`src/rtl/fpaddsub_pkg.sv`:
```
// Shared definitions for the FP add/sub output stage: flag bit positions
// and the skid buffer state encoding.
package fpaddsub_pkg;

  // Number of IEEE exception flags carried with each result
  localparam int FLAG_NUM = 5;

  // Flag bit positions inside the flag vector
  localparam int FLAG_OVF = 4;
  localparam int FLAG_UNF = 3;
  localparam int FLAG_DBZ = 2;
  localparam int FLAG_INV = 1;
  localparam int FLAG_INX = 0;

  // Occupancy of the 2-entry skid buffer
  typedef enum logic [1:0] {
    ST_EMPTY = 2'd0,
    ST_ONE   = 2'd1,
    ST_TWO   = 2'd2
  } skid_state_e;

endpackage

```
`src/rtl/fpaddsub_skid_buf.sv`:
```
// Two-entry skid buffer for result word + flags.
// The head entry drives the outputs directly. The tail entry catches the
// one input accepted while the head is stalled, which lets in_ready come
// straight from a flop instead of from out_ready.
module fpaddsub_skid_buf
  import fpaddsub_pkg::*;
#(
  parameter int DATA_W = 32,
  parameter int FLAG_W = 5
) (
  input  logic              clk,
  input  logic              rst,
  input  logic              in_valid,
  output logic              in_ready,
  input  logic [DATA_W-1:0] in_z,
  input  logic [FLAG_W-1:0] in_flags,
  output logic              out_valid,
  input  logic              out_ready,
  output logic [DATA_W-1:0] out_z,
  output logic [FLAG_W-1:0] out_flags,
  output logic              accept
);

  localparam int PAY_W = DATA_W + FLAG_W;

  skid_state_e      state;
  logic [PAY_W-1:0] head;
  logic [PAY_W-1:0] tail;
  logic [PAY_W-1:0] din;
  logic             deliver;

  assign din     = {in_z, in_flags};
  assign accept  = in_valid & in_ready;
  assign deliver = out_valid & out_ready;

  assign out_z     = head[PAY_W-1:FLAG_W];
  assign out_flags = head[FLAG_W-1:0];

  // Occupancy FSM; in_ready and out_valid are registered alongside the state
  always_ff @(posedge clk or posedge rst) begin
    if (rst) begin
      state     <= ST_EMPTY;
      in_ready  <= 1'b1;
      out_valid <= 1'b0;
      head      <= '0;
      tail      <= '0;
    end else begin
      case (state)
        ST_EMPTY: begin
          if (accept) begin
            head      <= din;
            state     <= ST_ONE;
            out_valid <= 1'b1;
          end
        end
        ST_ONE: begin
          if (accept && !deliver) begin
            tail     <= din;
            state    <= ST_TWO;
            in_ready <= 1'b0;
          end else if (accept && deliver) begin
            head <= din;
          end else if (deliver) begin
            state     <= ST_EMPTY;
            out_valid <= 1'b0;
          end
        end
        ST_TWO: begin
          if (deliver) begin
            head     <= tail;
            state    <= ST_ONE;
            in_ready <= 1'b1;
          end
        end
        default: begin
          state     <= ST_EMPTY;
          in_ready  <= 1'b1;
          out_valid <= 1'b0;
        end
      endcase
    end
  end

endmodule

```
`src/rtl/fpaddsub_output_stage.sv`:
```
// Output stage of the FP add/sub pipeline: registered handshake buffer for
// the result word and its exception flags, plus an optional sticky status
// register accumulating the flags of every accepted result.
// Build option: define FPADDSUB_STICKY_FLAGS_EN to build the sticky
// register; otherwise sticky_flags reads 0 and clr_sticky is ignored.
module fpaddsub_output_stage
  import fpaddsub_pkg::*;
#(
  parameter int DATA_W = 32,
  parameter int FLAG_W = 5
) (
  input  logic              clk,
  input  logic              rst,
  input  logic              in_valid,
  output logic              in_ready,
  input  logic [DATA_W-1:0] in_z,
  input  logic [FLAG_W-1:0] in_flags,
  output logic              out_valid,
  input  logic              out_ready,
  output logic [DATA_W-1:0] out_z,
  output logic [FLAG_W-1:0] out_flags,
  input  logic              clr_sticky,
  output logic [FLAG_W-1:0] sticky_flags
);

  logic accept;

  fpaddsub_skid_buf #(
    .DATA_W (DATA_W),
    .FLAG_W (FLAG_W)
  ) u_skid_buf (
    .clk       (clk),
    .rst       (rst),
    .in_valid  (in_valid),
    .in_ready  (in_ready),
    .in_z      (in_z),
    .in_flags  (in_flags),
    .out_valid (out_valid),
    .out_ready (out_ready),
    .out_z     (out_z),
    .out_flags (out_flags),
    .accept    (accept)
  );

`ifdef FPADDSUB_STICKY_FLAGS_EN
  logic [FLAG_W-1:0] sticky;

  // Clear wipes prior history only; flags accepted in the same cycle survive
  always_ff @(posedge clk or posedge rst) begin
    if (rst) begin
      sticky <= '0;
    end else begin
      sticky <= (clr_sticky ? '0 : sticky) | (accept ? in_flags : '0);
    end
  end

  assign sticky_flags = sticky;
`else
  logic unused_sticky_inputs;

  assign unused_sticky_inputs = &{1'b0, clr_sticky, accept};
  assign sticky_flags         = '0;
`endif

endmodule

```
`config.mk`:
```
export PLATFORM = ihp-sg13g2
export DESIGN_NAME = fpaddsub_output_stage
export DESIGN_NICKNAME = d
export VERILOG_FILES = /design/src/rtl/fpaddsub_pkg.sv /design/src/rtl/fpaddsub_skid_buf.sv /design/src/rtl/fpaddsub_output_stage.sv
export SDC_FILE = /design/constraint.sdc
export NUM_CORES = 1
export LEC_CHECK = 0
export BUFFER_PORTS_ARGS = -buffer_cell sg13g2_buf_4
export CORE_ASPECT_RATIO = 0.5
export CORE_UTILIZATION = 40
export CTS_BUF_LIST = sg13g2_buf_16
export DETAILED_ROUTE_END_ITERATION = 7
export SLEW_MARGIN = 20
export SYNTH_ARGS = -nofsm -noshare
export SYNTH_HDL_FRONTEND = slang
export SYNTH_HIERARCHICAL = 1
export SYNTH_SLANG_ARGS = --single-unit
```
`constraint.sdc`:
```
create_clock -name clk -period 2.3 [get_ports clk]
set_input_delay 0.23 -clock clk [delete_from_list [all_inputs] [get_ports clk]]
set_output_delay 0.23 -clock clk [all_outputs]
set_load 0.02 [all_outputs]
```
==> Word-level counts from Yosys, hierarchy flattened <==
Index checks and enable logic that the tools add are counted.
{ "word_totals": {"ff_bits": 78, "latch_bits": 0, "ram_bits": 0, "rom_bits": 0, "inputBits": 42, "out_inout_bits": 44, "word_cells": 49, "memories": 0} }
{ "classes": {"addsub": 0, "multipliers": 0, "n_div": 0, "n_lt_le_gt_ge": 0, "n_eq_ne": 11, "shift": 0, "n_mux": 19, "n_bitwise": 4, "reduce_logical": 10} }
{ "ops": {"columns": ["op", "count"], "rows": [
  ["$mux W37", 4],
  ["$pmux W37 S3", 1],
  ["$mux W2", 5],
  ["$ne A2 B1 Y1 const B", 5],
  ["$reduce_and A5 Y1", 2],
  ["$mux W1", 6],
  ["$pmux W1 S3", 2],
  ["$pmux W2 S3", 1],
  ["$ne A2 B2 Y1 const B", 2],
  ["$reduce_and A4 Y1", 1],
  ["$ne A3 B1 Y1 const B", 1],
  ["$ne A3 B2 Y1 const B", 1],
  ["$reduce_and A3 Y1", 1],
  ["$reduce_bool A3 Y1", 1],
  ["$and A1 B1 Y1", 2],
  ["$eq A2 B1 Y1 const B", 1],
  ["$eq A2 B2 Y1 const B", 1],
  ["$logic_and A1 B1 Y1", 2],
  ["$logic_not A2 Y1", 1],
  ["$not A1 Y1", 2],
  ["$reduce_and A2 Y1", 1],
  ["$logic_not A1 Y1", 1]
]} }

==> Longest topological paths before layout <==
Gate-level depths: netlist (run 1).
{ "depth": {"word_depth": 5, "mapped_depth": 7, "mapped_depth_nobuf": 5} }

==> Hierarchy <==
The synthesis (run 1) kept the hierarchy.
{ "modules_own_cells": {"columns": ["mod", "n_inst", "cells_per_inst", "area_each_um2", "seq_area_each_um2"], "rows": [
  ["fpaddsub_skid_buf", 1, 228, 6363.1, 3821.1],
  ["fpaddsub_output_stage", 1, 6, 43.5, 0.0]
]} }

==> Worst setup path before layout (run 1) <==
No wires, ideal clock.
{ "synth_path": {"path_type": "flip-flop to flip-flop", "from": "reg u_skid_buf.state[0]", "to": "reg u_skid_buf.head[0]", "setup_ns": 0.122, "arrival_ns": 0.932, "required_time_ns": 2.178, "setup_slack_ns": 1.246, "stages_incl_launch_ff": 6, "path_buffers": 2, "synth_period_minus_slack_ns": 1.054, "path_cell_list": "dfrbpq_1 nand2b_1 buf_4 buf_1 mux2_1 mux2_1"} }
{ "synth_between": {"elab_chain_len": 3, "word_cells_on_any_way": 10} }
{ "synth_lines": {"columns": ["element", "line_no", "rtl"], "rows": [
  ["start: declaration", "fpaddsub_skid_buf.sv:26", "skid_state_e state;"],
  ["start signal: assignment", "fpaddsub_skid_buf.sv:42", "state <= ST_EMPTY;"],
  ["start signal: assignment", "fpaddsub_skid_buf.sv:52", "state <= ST_ONE;"],
  ["start signal: assignment", "fpaddsub_skid_buf.sv:59", "state <= ST_TWO;"],
  ["$eq A2 B2 Y1 (tied with other cells)", "fpaddsub_skid_buf.sv:48", "case (state)"],
  ["$ne A2 B1 Y1 (no line) (tied with other cells)", null, null],
  ["$reduce_and A5 Y1 (no line)", null, null],
  ["end signal: assignment", "fpaddsub_skid_buf.sv:51", "head <= din;"],
  ["end signal: assignment", "fpaddsub_skid_buf.sv:62", "head <= din;"],
  ["end signal: assignment", "fpaddsub_skid_buf.sv:70", "head <= tail;"],
  ["end: declaration", "fpaddsub_skid_buf.sv:27", "logic [PAY_W-1:0] head;"]
]} }
Several ways; a longest one is shown, not always the timed one.
A chain may end at the register's enable or synchronous reset.

==> Worst setup path after layout (run 1) <==
{ "layout_path": {"from": "reg u_skid_buf.in_ready", "to": "reg u_skid_buf.head[11]"} }
{ "layout_between": {"elab_chain_len": 4, "word_cells_on_any_way": 7} }
{ "layout_lines": {"columns": ["element", "line_no", "rtl"], "rows": [
  ["start: declaration", "fpaddsub_skid_buf.sv:14", "output logic in_ready,"],
  ["start signal: assignment", "fpaddsub_skid_buf.sv:43", "in_ready <= 1'b1;"],
  ["start signal: assignment", "fpaddsub_skid_buf.sv:60", "in_ready <= 1'b0;"],
  ["start signal: assignment", "fpaddsub_skid_buf.sv:72", "in_ready <= 1'b1;"],
  ["$and A1 B1 Y1 (*)", "fpaddsub_skid_buf.sv:33", "assign accept = in_valid & in_ready;"],
  ["net accept", "fpaddsub_output_stage.sv:26", "logic accept;"],
  ["$logic_and A1 B1 Y1, on equally long branches", "fpaddsub_skid_buf.sv:57, fpaddsub_skid_buf.sv:61", null],
  ["$ne A2 B2 Y1 (no line) or $ne A2 B1 Y1 (tied branches)", null, null],
  ["$reduce_and A5 Y1 (no line) (*)", null, null]
]} }
The timed path passes the listed nets; every way through them passes the cells marked *.

==> flow_metrics.env, run 1 <==
export IMPL_cts_root_buffer_cell="buf_16"
export IMPL_top_usage_layer="Metal2"
export IMPL_post_cts_setup_buffers=0
export IMPL_finalSetupViolations=0
export IMPL_htree_levels=4
export IMPL_cts_tree="built"
export IMPL_drt_wl_total_mm=10.7
export IMPL_route_vias_total=2070
export IMPL_cp_start_kind="flop"
export IMPL_wl_per_cell_um=30.4
export IMPL_tapCellCount=0
export IMPL_netlist_instances=234
export IMPL_fin_crit_ns=1.44
export IMPL_metal3_length_mm=4.48
export IMPL_powerDensity_nw_per_um2=643
export IMPL_worst_pin_slew_ns=0.312
export IMPL_grt_overflow=0
export IMPL_rsz0062_at_grt="no"
export IMPL_hold_slack_ns=0.214
export IMPL_outcome="finished, violations left"
export IMPL_cp_max_fo=8
export IMPL_finalHoldViolations=0
export IMPL_synth_distinct_cells=22
export IMPL_final_net_count=393
export IMPL_num_fill_cells=784
export IMPL_hold_class="in2reg"
export IMPL_drv_slew=0
export IMPL_metal4_usage_pct=0
export IMPL_antennaDiodeCount=0
export IMPL_clock_path_buffers=2
export IMPL_core_area_um2=15500
export IMPL_io_pins=86
export IMPL_critical_path_required_ns=2.39
export IMPL_area_growth_syn_to_layout_pct=29.3
export IMPL_clock_fmax_mhz=693
export IMPL_dp_hpwl_mm=8.46
export IMPL_dieArea_um2=26600
export IMPL_grt_pass1_vias=2420
export IMPL_ctsResizeCount=0
export IMPL_via_per_inst=5.90
export IMPL_violations="max-fanout violations"
export IMPL_drv_cap=0
export IMPL_gp_congestion=0.481
export IMPL_clkLatencyLatePin_ns=0.21
export IMPL_grt_max_degree=17
export IMPL_postLayoutCoreUtil_pct=53.4
export IMPL_yosys_warnings=4
export IMPL_first_pass_iters=3
export IMPL_io_buffers=79
export IMPL_die_w_um=214
export IMPL_total_power_w=0.00533
export IMPL_final_common_cell="mux2_1"
export IMPL_ys_seq_area_share_pct=59.6
export IMPL_fanout_violations=1
export IMPL_crit_type="reg2reg"
export IMPL_worstPathArrival_ns=1.53
export IMPL_grt_antenna_before_repair=0
export IMPL_grt_usage_pct=5.64
export IMPL_cp_end_kind="flop"
export IMPL_slew_headroom_pct=87.6
export IMPL_setup_tns_ns=0
export IMPL_grt_pass1_wl_mm=17.0
export IMPL_drt_iter0_drc=57
export IMPL_drc=0
export IMPL_metal2_usage_pct=14.5
export IMPL_cts_hold_fix_buffers=0
export IMPL_numClockSinks=78
export IMPL_metal4_length_um=10
export IMPL_cts_made_buffers=17
export IMPL_synth_seq_cells=78
export IMPL_syn_area_um2=6410
export IMPL_drt_metal2_wl_mm=6.19
export IMPL_antenna_left=0
export IMPL_die_h_um=124
export IMPL_skew_ns=0.00444
export IMPL_final_cell_mix="111 x mux2_1, 79 x buf_4, 78 x dfrbpq_1"
export IMPL_clkTransAtPathRegs_ns=0.02
export IMPL_layout_drive_gt1_share_pct=29.9
export IMPL_syn_area_per_cell_um2=27.4
export IMPL_gr_usage_metal3_pct=8.71
export IMPL_rows=23
export IMPL_min_period_over_period_pct=62.7
export IMPL_ir_drop_v=0.00402
export IMPL_leakagePower_nw=534
export IMPL_start_util_pct=41.3
-- routing by layer --
layer   vias to the layer above  share of wire (%)
Metal1                     1122                  -
Metal2                      944                 58
Metal3                        4                 42
Metal4                        0              0.094
Metal5                        -                  0
-- worst max-delay path, stage by stage (launching register included) --
cell,delay (ns)
dfrbpq_1,0.19
nand2b_2,0.16
inv_4,0.04
nand2_2,0.04
o21ai_1,0.26
buf_2,0.24
buf_2,0.19
mux2_1,0.19
-- state kept, by name (all words and copies together) (netlist names) --
| signal | cells |
|---|---|
| u_skid_buf/head | 37 |
| u_skid_buf/tail | 37 |
| u_skid_buf/state | 2 |
| u_skid_buf/in_ready | 1 |
| u_skid_buf/out_valid | 1 |
-- per-stage QoR --
| step | setup WS, ns | std cells | instance area, µm² |
|---|---|---|---|
| after detailed placement | 0.751 | 332 | 7500 |
| after global placement | 0.778 | 332 | 7500 |
| after floorplan | 0.508 | 238 | 6440 |
| final | 0.857 | 351 | 8290 |
| after CTS | 0.782 | 351 | 8290 |
| after global routing | 0.658 | 351 | 8290 |
-- synth_stat cells, drive strengths merged --
library cell  instances  area share (%)
mux2                111              31
dfrbpq               78              60
buf                  17             5.0
nor2                  5            0.62
nand2                 4            0.51
o21ai                 4            0.57
a21oi                 3            0.42
inv                   3            0.34
and2                  2            0.31
nand2b                2            0.37
nand3b                2            0.40
a22oi                 1            0.17
nor2b                 1            0.14
tielo                 1            0.11
-- power by group --
part | switching [W] | total [W] | internal, W
combinational | 0.000368 | 0.000970 | 0.000601
sequential | 0.000203 | 0.00286 | 0.00266
clock | 0.000426 | 0.00149 | 0.00107
total | 0.000997 | 0.00533 | 0.00433
-- area by class of cell --
class / count / area, µm² / share of cell area [%]
Sequential cell: 78 / 3820 / 46.1
Clock buffer: 17 / 771 / 9.31
Inverter: 3 / 21.8 / 0.263
Tie cell: 5 / 36.3 / 0.438
Multi-Input combinational cell: 135 / 2240 / 27.0
Clock inverter: 2 / 10.9 / 0.131
Timing Repair Buffer: 111 / 1390 / 16.7
-- kinds of logic (layout without fill, tap and decap cells) --
group           after synthesis  count (layout)  share of synthesized area, %
compound gates                8               8                          1.16
buf+inv                      20             133                          5.30
flops                        78              78                          59.6
mux                         111             111                          31.4
other cells                   1               5                         0.113
simple gates                 16              16                          2.35
-- final timing paths --
| kind | from | to | slack [ns] | cells after the start |
|---|---|---|---|---|
| max | u_skid_buf/in_ready | u_skid_buf/head[11] | 0.86 | 7 |
| min | in_z[27] | u_skid_buf/tail[32] | 0.21 | 2 |
| max reg2reg | u_skid_buf/in_ready | u_skid_buf/head[11] | 0.86 | 7 |
| min reg2reg | u_skid_buf/tail[32] | u_skid_buf/tail[32] | 0.31 | 1 |
| max in group asynchronous | rst | u_skid_buf/state[0] | 1.31 | 5 |
| min in group asynchronous | rst | u_skid_buf/tail[5] | 0.35 | 2 |
Note: power is estimated with default switching activity, not from simulation.
==> run 2: changes to the inputs <==
- PLACE_DENSITY: unset -> 0.65
- clock period: 2.3 -> 1.3 ns (I/O delays scaled with it)
==> run 2 against run 1 <==
Net effect:
- sequential share of layout area fell by 0.55 points
- clock power rose by 78%
- register-to-register slack worse by 0.75 ns
- sequential cell count is the same
- highest routed layer unchanged
- worst hold slack worse by 0.098 ns
- the flow still finishes with violations (max-fanout violations)
==> flow_metrics.env, run 2 (synthesis gave the netlist of run 1 again) <==
export IMPL_min_period_over_period_pct=91.7
export IMPL_clkTransAtPathRegs_ns=0.02
export IMPL_powerDensity_nw_per_um2=1130
export IMPL_critical_path_required_ns=1.39
export IMPL_clock_fmax_mhz=839
export IMPL_gp_congestion=0.477
export IMPL_rsz0062_at_grt="no"
export IMPL_final_net_count=396
export IMPL_worst_path_buf_inv=3
export IMPL_final_common_cell="mux2_1"
export IMPL_slowest_stage="dfrbpq_1"
export IMPL_grt_pass1_vias=2457
export IMPL_crit_type="reg2reg"
export IMPL_wl_per_cell_um=31.0
export IMPL_cp_end_kind="flop"
export IMPL_antenna_left=0
export IMPL_via_per_inst=5.85
export IMPL_finalHoldViolations=0
export IMPL_core_area_um2=15500
export IMPL_cp_max_fo=8
export IMPL_tapCellCount=0
export IMPL_cts_made_buffers=17
export IMPL_route_vias_total=2072
export IMPL_first_pass_iters=4
export IMPL_setup_tns_ns=0
export IMPL_fanout_violations=1
export IMPL_reg_top3="u_skid_buf/head: 37 flops, u_skid_buf/tail: 37 flops, u_skid_buf/state: 2 flops"
export IMPL_clock_path_buffers=2
export IMPL_slowest_delay_ns=0.19
export IMPL_cp_start_kind="flop"
export IMPL_rows=23
export IMPL_drt_wl_total_mm=11.0
export IMPL_setup_slack_ns=0.108
export IMPL_grt_overflow=0
export IMPL_violations="max-fanout violations"
export IMPL_die_h_um=124
export IMPL_leakagePower_nw=526
export IMPL_drt_iter0_drc=48
export IMPL_worst_pin_slew_ns=0.252
export IMPL_drc=0
export IMPL_start_util_pct=41.3
export IMPL_grt_pass1_wl_mm=17.4
export IMPL_dp_hpwl_mm=8.53
export IMPL_hold_class="in2reg"
export IMPL_finalSetupViolations=0
export IMPL_skew_ns=0.00756
export IMPL_clkLatencyLatePin_ns=0.21
export IMPL_crit_family="buffers and inverters"
export IMPL_grt_usage_pct=5.79
export IMPL_final_cell_mix="111 x mux2_1, 84 x buf_4, 78 x dfrbpq_1"
export IMPL_post_cts_setup_buffers=0
export IMPL_numClockSinks=78
export IMPL_layout_drive_gt1_share_pct=32.8
export IMPL_path_cells="nand2b_2 -> inv_4 -> nand2_2 -> o21ai_1 -> buf_8 -> buf_4 -> mux2_1"
export IMPL_cts_hold_fix_buffers=0
export IMPL_antennaDiodeCount=0
export IMPL_total_power_w=0.00944
export IMPL_htree_levels=4
export IMPL_cts_tree="built"
export IMPL_io_buffers=79
export IMPL_drv_cap=0
export IMPL_grt_max_degree=17
export IMPL_io_pins=86
export IMPL_fin_crit_ns=1.19
export IMPL_drv_slew=0
export IMPL_area_growth_syn_to_layout_pct=30.9
export IMPL_ir_drop_v=0.00892
export IMPL_dieArea_um2=26600
export IMPL_die_w_um=214
export IMPL_num_fill_cells=799
export IMPL_outcome="finished, violations left"
export IMPL_place_ws_ns=0.0606
export IMPL_cts_root_buffer_cell="buf_16"
export IMPL_worstPathArrival_ns=1.28
export IMPL_slew_headroom_pct=89.9
export IMPL_grt_antenna_before_repair=0
run 2: cell types whose count changed in the layout (fill, tap and decap cells not counted), moves of 2 or more:
cell,before,now
buf_1,28,22
buf_4,79,84
buf_2,4,6
buf_8,0,2
run 2: path summary, 6_finish.rpt:
kind / start / to / slack, ns / cells past startpoint
max: u_skid_buf/in_ready / u_skid_buf/head[11] / 0.11 / 7
min: in_z[22] / u_skid_buf/tail[27] / 0.12 / 2
max reg2reg: u_skid_buf/in_ready / u_skid_buf/head[11] / 0.11 / 7
min reg2reg: u_skid_buf/tail[10] / u_skid_buf/tail[10] / 0.31 / 1
max in group asynchronous: rst / u_skid_buf/head[33] / 0.74 / 4
min in group asynchronous: rst / u_skid_buf/tail[16] / 0.16 / 2
run 2: cell type report:
cell class	count	area, µm²	share of cell area, %
clock buffer	17	771	9.20
inverter	3	23.6	0.281
timing repair buffer	114	1480	17.7
tie	5	36.3	0.433
multi-input combinational	135	2240	26.7
clock inverter	2	10.9	0.130
sequential	78	3820	45.6
run 2: power breakdown:
part           total (W)  switching, W  internal (W)
Combinational    0.00172      0.000658       0.00107
Clock            0.00265      0.000758       0.00189
Sequential       0.00507      0.000364       0.00471
run 2: per-stage QoR:
step / instance area (µm²) / cells / hold WS (ns) / util (%)
2_1_floorplan: 6440 / 238 / 0.261 / -
3_3_place_gp: 7590 / 335 / 0.304 / 48.9
3_5_place_dp: 7590 / 335 / 0.311 / 48.9
4_1_cts: 8370 / 354 / 0.0983 / 53.9
5_1_grt: 8390 / 354 / 0.0914 / 54.0
6_report: 8390 / 354 / 0.116 / 54.0
run 2: layer usage:
layer | vias to the layer above | wire length [µm] | GRT usage (%)
Metal1 | 1128 | - | -
Metal5 | - | 0 | 0
Metal2 | 938 | 6410 | 15.2
Metal3 | 6 | 4520 | 8.68
Metal4 | 0 | 56 | 0
run 2: what timing repair did:
item,CTS,global route
endpoints found under the setup margin,0,17
gates resized for setup,0,4
hold endpoints to repair,0,0
